[src/rtl/arbitro_pin.sv]
// Two-keypad arbiter for a shared PIN verifier: round-robin grant, digit muxing,
// idle timeout, per-keypad failure counting and timed lockout.
module arbitro_pin #(
   parameter int unsigned TIMEOUT_CICLOS = 16,
   parameter int unsigned MAX_FALLOS     = 3,
   parameter int unsigned BLOQUEO_CICLOS = 64
) (
   input  logic       CLK,
   input  logic       RESET,
   input  logic       SOLICITUD_A,
   input  logic       SOLICITUD_B,
   input  logic [3:0] DIGITO_A,
   input  logic [3:0] DIGITO_B,
   input  logic       DIGITO_STB_A,
   input  logic       DIGITO_STB_B,
   output logic       SOLICITUD_ACCESO,
   output logic [3:0] DIGITO,
   output logic       DIGITO_STB,
   input  logic       ACCESO_ACEPTADO,
   input  logic       ACCESO_DENEGADO,
   output logic       CONCEDIDO_A,
   output logic       CONCEDIDO_B,
   output logic       ACEPTADO_A,
   output logic       ACEPTADO_B,
   output logic       DENEGADO_A,
   output logic       DENEGADO_B,
   output logic       BLOQUEADO_A,
   output logic       BLOQUEADO_B
);

   localparam int unsigned TW = $clog2(TIMEOUT_CICLOS + 1);
   localparam int unsigned FW = $clog2(MAX_FALLOS + 1);
   localparam int unsigned BW = $clog2(BLOQUEO_CICLOS + 1);

   typedef enum logic [1:0] {LIBRE, INICIO, SESION, CIERRE} estado_t;

   estado_t estado, estado_sig;

   // Requester index: 0 = A, 1 = B
   logic          dueno, dueno_sig;
   logic          ultimo;
   logic [1:0]    solicitud, stb, elegible;
   logic [1:0]    bloqueado, aceptado_q, denegado_q;
   logic [FW-1:0] fallos   [2];
   logic [BW-1:0] bloq_cnt [2];
   logic [TW-1:0] ocioso;

   logic       owner_stb, fin_acept, fin_deneg, fin_tmo, fallo;
   logic       solicitud_acceso;
   logic [1:0] concedido;
   logic [3:0] digito;
   logic       digito_stb;

   assign solicitud = {SOLICITUD_B, SOLICITUD_A};
   assign stb       = {DIGITO_STB_B, DIGITO_STB_A};
   assign elegible  = solicitud & ~bloqueado;
   assign owner_stb = stb[dueno];

   // Denial beats acceptance; an explicit result beats the timeout.
   assign fin_deneg = (estado == SESION) && ACCESO_DENEGADO;
   assign fin_acept = (estado == SESION) && ACCESO_ACEPTADO && !ACCESO_DENEGADO;
   assign fin_tmo   = (estado == SESION) && !ACCESO_ACEPTADO && !ACCESO_DENEGADO &&
                      !owner_stb && (ocioso == TW'(TIMEOUT_CICLOS - 1));
   assign fallo     = fin_deneg || fin_tmo;

   always_ff @(posedge CLK or negedge RESET) begin
      if (!RESET) begin
         estado <= LIBRE;
         dueno  <= 1'b0;
      end else begin
         estado <= estado_sig;
         dueno  <= dueno_sig;
      end
   end

   always_comb begin
      estado_sig = estado;
      dueno_sig  = dueno;
      case (estado)
         LIBRE: begin
            if (elegible == 2'b11) begin
               dueno_sig  = ~ultimo;
               estado_sig = INICIO;
            end else if (elegible[0]) begin
               dueno_sig  = 1'b0;
               estado_sig = INICIO;
            end else if (elegible[1]) begin
               dueno_sig  = 1'b1;
               estado_sig = INICIO;
            end
         end
         INICIO:  estado_sig = SESION;
         SESION:  if (fin_acept || fallo) estado_sig = CIERRE;
         CIERRE:  estado_sig = LIBRE;
         default: estado_sig = LIBRE;
      endcase
   end

   always_comb begin
      solicitud_acceso = 1'b0;
      concedido        = '0;
      digito           = '0;
      digito_stb       = 1'b0;
      case (estado)
         INICIO: begin
            solicitud_acceso = 1'b1;
            concedido[dueno] = 1'b1;
         end
         SESION: begin
            concedido[dueno] = 1'b1;
            digito           = dueno ? DIGITO_B : DIGITO_A;
            digito_stb       = owner_stb;
         end
         default: ;
      endcase
   end

   always_ff @(posedge CLK or negedge RESET) begin
      if (!RESET) begin
         ultimo     <= 1'b1;
         ocioso     <= '0;
         aceptado_q <= '0;
         denegado_q <= '0;
         bloqueado  <= '0;
         for (int unsigned i = 0; i < 2; i++) begin
            fallos[i]   <= '0;
            bloq_cnt[i] <= '0;
         end
      end else begin
         if (estado == CIERRE) ultimo <= dueno;

         if (estado == SESION && !owner_stb && ocioso != TW'(TIMEOUT_CICLOS))
            ocioso <= ocioso + 1'b1;
         else
            ocioso <= '0;

         for (int unsigned i = 0; i < 2; i++) begin
            aceptado_q[i] <= fin_acept && (dueno == 1'(i));
            denegado_q[i] <= fallo && (dueno == 1'(i));

            // Lockout is armed while closing the session that hit the limit.
            if (estado == CIERRE && dueno == 1'(i) && fallos[i] == FW'(MAX_FALLOS)) begin
               bloqueado[i] <= 1'b1;
               bloq_cnt[i]  <= BW'(BLOQUEO_CICLOS);
               fallos[i]    <= '0;
            end else begin
               if (bloqueado[i]) begin
                  if (bloq_cnt[i] == '0) bloqueado[i] <= 1'b0;
                  else                   bloq_cnt[i]  <= bloq_cnt[i] - 1'b1;
               end
               if (fin_acept && dueno == 1'(i))
                  fallos[i] <= '0;
               else if (fallo && dueno == 1'(i) && fallos[i] != FW'(MAX_FALLOS))
                  fallos[i] <= fallos[i] + 1'b1;
            end
         end
      end
   end

   assign SOLICITUD_ACCESO = solicitud_acceso;
   assign DIGITO           = digito;
   assign DIGITO_STB       = digito_stb;
   assign CONCEDIDO_A      = concedido[0];
   assign CONCEDIDO_B      = concedido[1];
   assign ACEPTADO_A       = aceptado_q[0];
   assign ACEPTADO_B       = aceptado_q[1];
   assign DENEGADO_A       = denegado_q[0];
   assign DENEGADO_B       = denegado_q[1];
   assign BLOQUEADO_A      = bloqueado[0];
   assign BLOQUEADO_B      = bloqueado[1];

endmodule

[config.mk]
export PLATFORM = asap7
export DESIGN_NAME = arbitro_pin
export DESIGN_NICKNAME = d
export VERILOG_FILES = /design/src/rtl/arbitro_pin.sv
export SDC_FILE = /design/constraint.sdc
export NUM_CORES = 1
export LEC_CHECK = 0
export ABC_AREA = 1
export BUFFER_PORTS_ARGS = -buffer_cell BUFx2_ASAP7_75t_R
export CAP_MARGIN = 20
export CORE_ASPECT_RATIO = 0.6
export CORE_MARGIN = 0.5
export CORE_UTILIZATION = 35
export CORNER = TC
export CTS_BUF_LIST = BUFx8_ASAP7_75t_R
export DETAILED_ROUTE_END_ITERATION = 10
export GPL_TIMING_DRIVEN = 0
export SETUP_SLACK_MARGIN = 10.0
export SYNTH_ARGS = -nofsm -noshare
export SYNTH_HDL_FRONTEND = slang
export SYNTH_SLANG_ARGS = --single-unit
[constraint.sdc]
# times in ps, capacitances in fF
create_clock -name CLK -period 362 [get_ports CLK]
set_input_delay 18.1 -clock CLK [delete_from_list [all_inputs] [get_ports CLK]]
set_output_delay 18.1 -clock CLK [all_outputs]
set_load 2 [all_outputs]
==> metrics list, run 1 <==
* Power density cells: 16600 mW/mm^2
- The die is 13.2 um wide.
- Net load switching power: 285 uW
* Fmax achieved: 3340 MHz
- Clock latency on the worst-skew pair: 47 ps
* DR vias: 2084
* Row Count: 26
- Along the worst path, the maximum fanout reaches 10.
* Combinational Power Share: 0.559
- The library cell used most frequently in the layout, excluding fill and tap cells, is INVx1.
- The first global-routing pass estimated 887 um of wire.
- Detail-routed net length per standard cell: 1.48 um
- The synthesized netlist occupies a cell area of 31.3 um^2.
- Initial DRC Count: 58
- Max-cap violation count: 0
- Clock network power share: 0.137
- In this run, CTS created clock tree buffers numbering 5.
- The startpoint identified for the worst hold timing path is ACCESO_DENEGADO.
- Maximum number of pins on one net before global-route repair: 34
- For the worst setup path, the data required time is 390 ps.
* Number of buffers inserted by post-CTS setup repair: 0
- Combined flip-flop and latch cell area: 12.5 um^2
- Initial cell density of the core: 0.367
- Post-Place Cells: 351
- GRT Resource Usage Total: 0.0653
- Total count of max-transition violations in the final report: 0
- Worst Slack Setup Final: 62.2 ps
- In the layout the commonest cells are 47 x INVx1, 44 x NAND2x1, 33 x DFFASRHQNx1, 33 x TIEHIx1, 32 x BUFx2.
* Placed wire-length estimate: 415 um
- On the critical path the largest part of the delay comes from simple AND/OR/NAND/NOR gates.
* Library cell contributing the largest single delay on the critical path: DFFASRHQNx1
- Final weighted congestion in routability-driven placement: 0.539
- Clock-pin slew was measured on the worst setup and hold paths at 14 ps.
* Yosys reg bits: 33
* WP buf/inv: 2
- IR analysis of the VDD net gives a maximum drop of 3.30 mV.
- The analysis attributes to cell leakage a power of 24.7 nW.
- Skew final: 1.91 ps
* Part of the power in registers: 0.304
* Placement Setup Slack: 57.9 ps
- Setup total negative slack on the finished layout was measured at 0 ps.
- Minimum setup slack among reg-to-reg paths: 62 ps
* Max stage delay on crit path: 67 ps
- Synthesis produced 238 cells.
- Number of distinct standard cells referenced by the synthesized netlist: 27
* Slew at the pin with the worst max-slew slack: 150 ps
* Share of post-route cells with drive strength above 1: 0.231
* Final period util: 0.828
- Setup violations remaining at the end of the flow were counted as 0.
- The worst setup path is launched from a register.
- The H-tree generated during clock tree synthesis spans 2 levels.
- In this run the tightest slew margin relative to its limit is 0.532.
- Antenna Cells: 0
* Number of standard cells in the final layout excluding fillers: 360
* Worst path arrival time: 328 ps
- In this run the standard cell core region covers 85.3 um^2.
* Unrepaired setup endpoints after global routing: false
- In this run the clock root is driven by a BUFx8.
- Final #Nets: 323
- Instance count along the most critical hold path: 3
- DR vias/cell: 5.79
- Final Util: 0.439
* Worst R2R Start: estado[1]
- Critical path cell sequence: INVx1, NAND2x1, NOR2x1, NAND2x2, INVx3, AO21x1, AO21x1, NAND2x1
* Internal Dissipation: 335 uW
* R2R depth: 8
* Die boundary height: 8.33 um
- Minimum clock period: 300 ps
- Count of fill cells added during filler insertion: 458
- The endpoint identified for the worst register-to-register timing path is bloq_cnt[1].
- Number of failing hold endpoints at the final stage: 0
- Relative to the synthesized area, the layout overhead comes to 19.5%.
- The critical path is of the reg -> reg type.
- Sequential element share of the synthesized area: 0.399
* Worst setup EP type: register
* Max Buffers Root-to-Sink: 2
- Number of nets still failing antenna checks after routing: 0
* I/O pin count: 30
- The worst hold path terminates at aceptado_q[1].
- The tree built by TritonCTS fans out to 33 sinks.
* DRT Wirelength: 532 um
- Total Die Area: 110 um^2
- In this run the worst hold path is classified as in -> reg.
- Run status: complete, no violations
- Via count of the first global-routing pass: 1934
- Global routing finished with a remaining overflow of 0.
- For this run, design rule violations remaining after detail routing come to 0.
- Average footprint of a synthesized cell: 0.132 um^2
- Count of buffers from port buffering: 29
- TritonCTS built the clock tree.
* Number of detailed-route iterations in the first pass: 2
- Net switching share of the total power: 0.460
- For this run, the number of Yosys warnings is 1.
- Total area of multi-input combinational cells: 16.4 um^2
timing repair:
action	4_1_cts	5_1_grt
gates resized for setup	0	0
hold buffers	1	0
hold endpoints to repair	13	0
layer usage:
metal	vias up	GRT usage	wire (um)
M7	-	0	0
M5	0	0.0228	15
M3	77	0.0998	204
M4	16	0.0268	38
M2	1142	0.173	274
M6	0	0	0
M1	849	-	-
worst min-delay path, stage by stage:
cell and delay (ps):
BUFx2 17, OR4x1 23, INVx1 9
kinds of logic after synthesis:
logic type,after synthesis,synth area share
DFF,33,0.399
and+or+nand+nor,103,0.345
buffers and inverters,50,0.0763
other,1,0.00140
AOI/OAI and AO/OA,51,0.178
stage by stage:
step | hold slack (ps) | power (mW) | cell area (um^2)
global placement | 49.9 | 0.534 | 36.4
floorplan | -8.57 | 0.484 | 32.7
global route | 8.58 | 0.649 | 37.4
CTS | 7.10 | 0.625 | 37.4
finish | 8.31 | 0.620 | 37.4
detailed placement | 49.9 | 0.538 | 36.4
how the worst max path moves through the flow:
stage / from / to / slack [ps] / cells past startpoint
4_1_cts: estado[1] / bloq_cnt[4] / 61 / 8
3_3_place_gp: estado[1] / bloq_cnt[1] / 60 / 8
3_5_place_dp: estado[1] / bloq_cnt[1] / 58 / 8
6_report: estado[1] / bloq_cnt[1] / 62 / 8
2_1_floorplan: estado[0] / bloq_cnt[13] / 79 / 8
5_1_grt: estado[1] / bloq_cnt[1] / 49 / 8
flip-flops by register name (all words and copies together), names as in the netlist, 2 cells and up:
signal,count
denegado_q,2
estado,2
aceptado_q,2
bloqueado,2
bloq_cnt,14
ocioso,5
fallos,4
power by group through the flow:
stage | logic (mW) | registers (mW) | clock network (mW)
floorplan | 0.298 | 0.187 | 0
global placement | 0.344 | 0.190 | 0
detailed placement | 0.347 | 0.191 | 0
CTS | 0.348 | 0.189 | 0.0881
global route | 0.367 | 0.191 | 0.0910
finish | 0.347 | 0.188 | 0.0850
Yosys cell counts (all sizes together):
master / instances / area share
NAND3: 11 / 0.065
NOR2: 23 / 0.068
TIEHI: 1 / 0.0014
AOI221: 1 / 0.0065
AO31: 1 / 0.0074
INV: 47 / 0.068
AND3: 6 / 0.017
OR4: 2 / 0.0065
OA211: 1 / 0.0037
OAI21: 10 / 0.037
NOR3: 2 / 0.010
AND5: 1 / 0.0037
AO21: 13 / 0.036
OR3: 3 / 0.0084
DFFASRHQN: 33 / 0.40
BUF: 3 / 0.0084
AOI21: 12 / 0.045
AND2: 6 / 0.020
NAND2: 49 / 0.15
OA21: 13 / 0.042
layout make-up:
type                            count  area share
Buffer                              3     0.00701
Clock buffer                        5      0.0234
Clock inverter                      3     0.00350
Inverter                           47      0.0569
Multi-Input combinational cell    154       0.438
Sequential cell                    33       0.334
Tap cell                           52      0.0405
Tie cell                           33      0.0386
Timing Repair Buffer               30      0.0584
(Power assumes the default switching activity.)
==> inputs of run 2 (changes only) <==
Clock period 362 ps to 270 ps, I/O delays scaled along.
==> run 2 against run 1 <==
Net effect:
- hold slack got worse by 3.8 ps
- combinational power is 71% higher
- wire length grew 10%
==> metrics list, run 2 (synthesized netlist as in run 1, its figures left out) <==
- Most frequent cells in the layout: 43 x NAND2x1, 41 x INVx1, 33 x DFFASRHQNx1, 33 x TIEHIx1, 32 x BUFx3 (was 47 x INVx1, 44 x NAND2x1, 33 x DFFASRHQNx1, 33 x TIEHIx1, 32 x BUFx2)
- The final setup violation count is 0 (unchanged).
- Total Die Area: 110 um^2 (unchanged)
* Share of post-route cells with drive strength above 1: 0.331 (was 0.231)
- Worst path arrival time: 284 ps (was 328 ps)
- Slew at the pin with the worst max-slew slack: 148 ps (was 150 ps)
- Number of detailed-route iterations in the first pass: 3 (was 2)
- TritonCTS clock tree: built (unchanged)
- Worst-case vdd ir drop: 5.57 mV (was 3.30 mV)
- The most frequent standard cell in the layout excluding fill and tap cells is NAND2x1 (was INVx1).
* Placeable Area: 85.3 um^2 (unchanged)
* Maximum net fanout on the critical path: 8 (was 10)
- First-pass GRT wire length: 963 um (was 887 um)
- The final hold violation count is 0 (unchanged).
- GRT Resource Usage Total: 0.0701 (was 0.0653)
* DR vias/cell: 5.68 (was 5.79)
- The static power due to leakage came to 31.3 nW (was 24.7 nW).
- The largest clock skew in the final design is 2.18 ps (was 1.91 ps).
- The count of maximum capacitance violations is 0 (unchanged).
* Placed wire-length estimate: 411 um (was 415 um)
* Number of nets still failing antenna checks after routing: 0 (unchanged)
- Number of H-tree levels: 2 (unchanged)
- Data required time at the worst endpoint: 299 ps (was 390 ps)
* Accumulated negative setup slack: 0 ps (unchanged)
- The number of DRC markers after the initial detailed-route iteration came to 38 (was 58).
- Root Driver: BUFx8 (unchanged)
- Final weighted congestion in routability-driven placement: 0.535 (was 0.539)
* Max Buffers Root-to-Sink: 2 (unchanged)
- DR vias: 2251 (was 2084)
- The number of top-level pins is 30 (unchanged).
- The worst relative slew slack came to 0.537 (was 0.532).
- Via count of the first global-routing pass: 2058 (was 1934)
- The number of buffers created by CTS was 5 (unchanged).
- The register ranked first by flip-flop count was bloq_cnt (unchanged).
* Fmax achieved: 3920 MHz (was 3340 MHz)
- The quantity of I/O buffers inserted on ports was 29 (unchanged).
- Floorplan die width: 13.2 um (unchanged)
- The final period demand of the worst path is 255 ps (was 300 ps).
* Post-Route Hold Slack: 4.51 ps (was 8.31 ps)
- DRT Wirelength: 586 um (was 532 um)
- The clock insertion delay at the later pin of the skew report is 47 ps (about the same).
- The number of clock sinks seen by CTS is 33 (unchanged).
- Run status: complete, no violations (unchanged).
- Row Count: 26 (unchanged)
- Maximum number of pins on one net before global-route repair: 34 (unchanged)
- Antenna Cells: 0 (unchanged)
- The area growth from synthesis to final layout was 31.2% (was 19.5%).
* Power density cells: 23200 mW/mm^2 (was 16600 mW/mm^2)
* Kind of start point of the critical path: register (unchanged)
- Kind of path behind the tightest hold check: in -> reg (unchanged)
- The area of the multi-input gates came to 16.6 um^2 (was 16.4 um^2).
- The height of the chip is 8.33 um (unchanged).
- Worst setup EP type: register (unchanged)
* Initial cell density of the core: 0.367 (unchanged)
- The number of filler cells placed in the layout was 470 (was 458).
- The number of flip-flops in the largest register is 14 (unchanged).
- The setup slack of the worst register-to-register path came to 15 ps (was 62 ps).
* Overflow left after global routing: 0 (unchanged)
- DRC violation count after routing: 0 (unchanged)
- Final #Nets: 359 (was 323)
- Largest registers: bloq_cnt: 14 flops, ocioso: 5 flops, fallos: 4 flops (unchanged)
* Clock transition at the register clock pins on the worst setup and hold paths after CTS: 14 ps (about the same)
- The post-route fraction of the period consumed by the critical path came to 0.946 (was 0.828).
* Unrepaired setup endpoints after global routing: true (was false)
- The post-detailed-route wirelength per cell was 1.48 um (about the same).
* WS Path Type: reg -> reg (unchanged)
- The register area is 12.5 um^2 (unchanged).
- Total count of max-transition violations in the final report: 0 (unchanged)
-- run 2: per-stage QoR --
stage	std cells	utilization	power, mW	cell area (um^2)	setup WS [ps]
after floorplan	270	-	0.654	32.8	-8.35
after global placement	351	0.428	0.721	36.5	-28.9
after detailed placement	351	0.428	0.725	36.5	-32.6
after CTS	382	0.466	0.906	39.7	9.72
after global routing	396	0.482	0.994	41.1	1.85
final	396	0.482	0.954	41.1	14.6
-- run 2: layout make-up --
class	instances	area share
clock buffers	5	0.0213
plain buffers	3	0.00851
repair buffers	65	0.132
clock inverters	3	0.00319
tie cells	33	0.0351
multi-input cells	155	0.404
inverters	47	0.0543
well taps	52	0.0369
flip-flops and latches	33	0.304
-- run 2: power breakdown --
part | internal, mW | leakage [nW] | switching, mW | total (mW)
Clock | 0.0649 | 1.27 | 0.0506 | 0.115
Sequential | 0.198 | 5.21 | 0.0492 | 0.247
Combinational | 0.275 | 24.8 | 0.316 | 0.592
Total | 0.538 | 31.3 | 0.416 | 0.954
-- run 2: worst paths after layout --
| kind | startpoint | cells after the start | endpoint |
|---|---|---|---|
| worst max register to register | bloq_cnt[1] | 9 | bloq_cnt[3] |
| worst min-delay path | ACCESO_DENEGADO | 3 | aceptado_q[1] |
| min in group asynchronous | RESET | 2 | aceptado_q[1] |
| worst max-delay path | bloq_cnt[1] | 9 | bloq_cnt[3] |
| max in group asynchronous | RESET | 2 | ultimo |
| worst min register to register | bloq_cnt[13] | 1 | bloq_cnt[13] |
-- run 2: routing by layer --
layer  up-vias  wire [um]  GRT usage
M7           -          0          0
M6           0          0          0
M5           0         14     0.0216
M4          17         51     0.0314
M3          98        255      0.113
M2        1213        265      0.179
M1         923          -          -
-- run 2: critical path: stages (launching register included) --
cell	delay, ps
DFFASRHQNx1	69
NAND2x2	26
NOR2x2	18
AND2x4	26
NAND3x2	16
OAI21x1	14
BUFx6f	25
NAND2x2	17
NAND2x1	12
NAND2x1	11
-- run 2: what timing repair did --
action / CTS / global route
resized for setup: 3 / 5
setup buffers: 21 / 14
cloned: 1 / 0
pin swaps: 5 / 10
hold buffers: 1 / 0
endpoints found under the hold margin: 32 / 0
endpoints found under the setup margin: 25 / 23
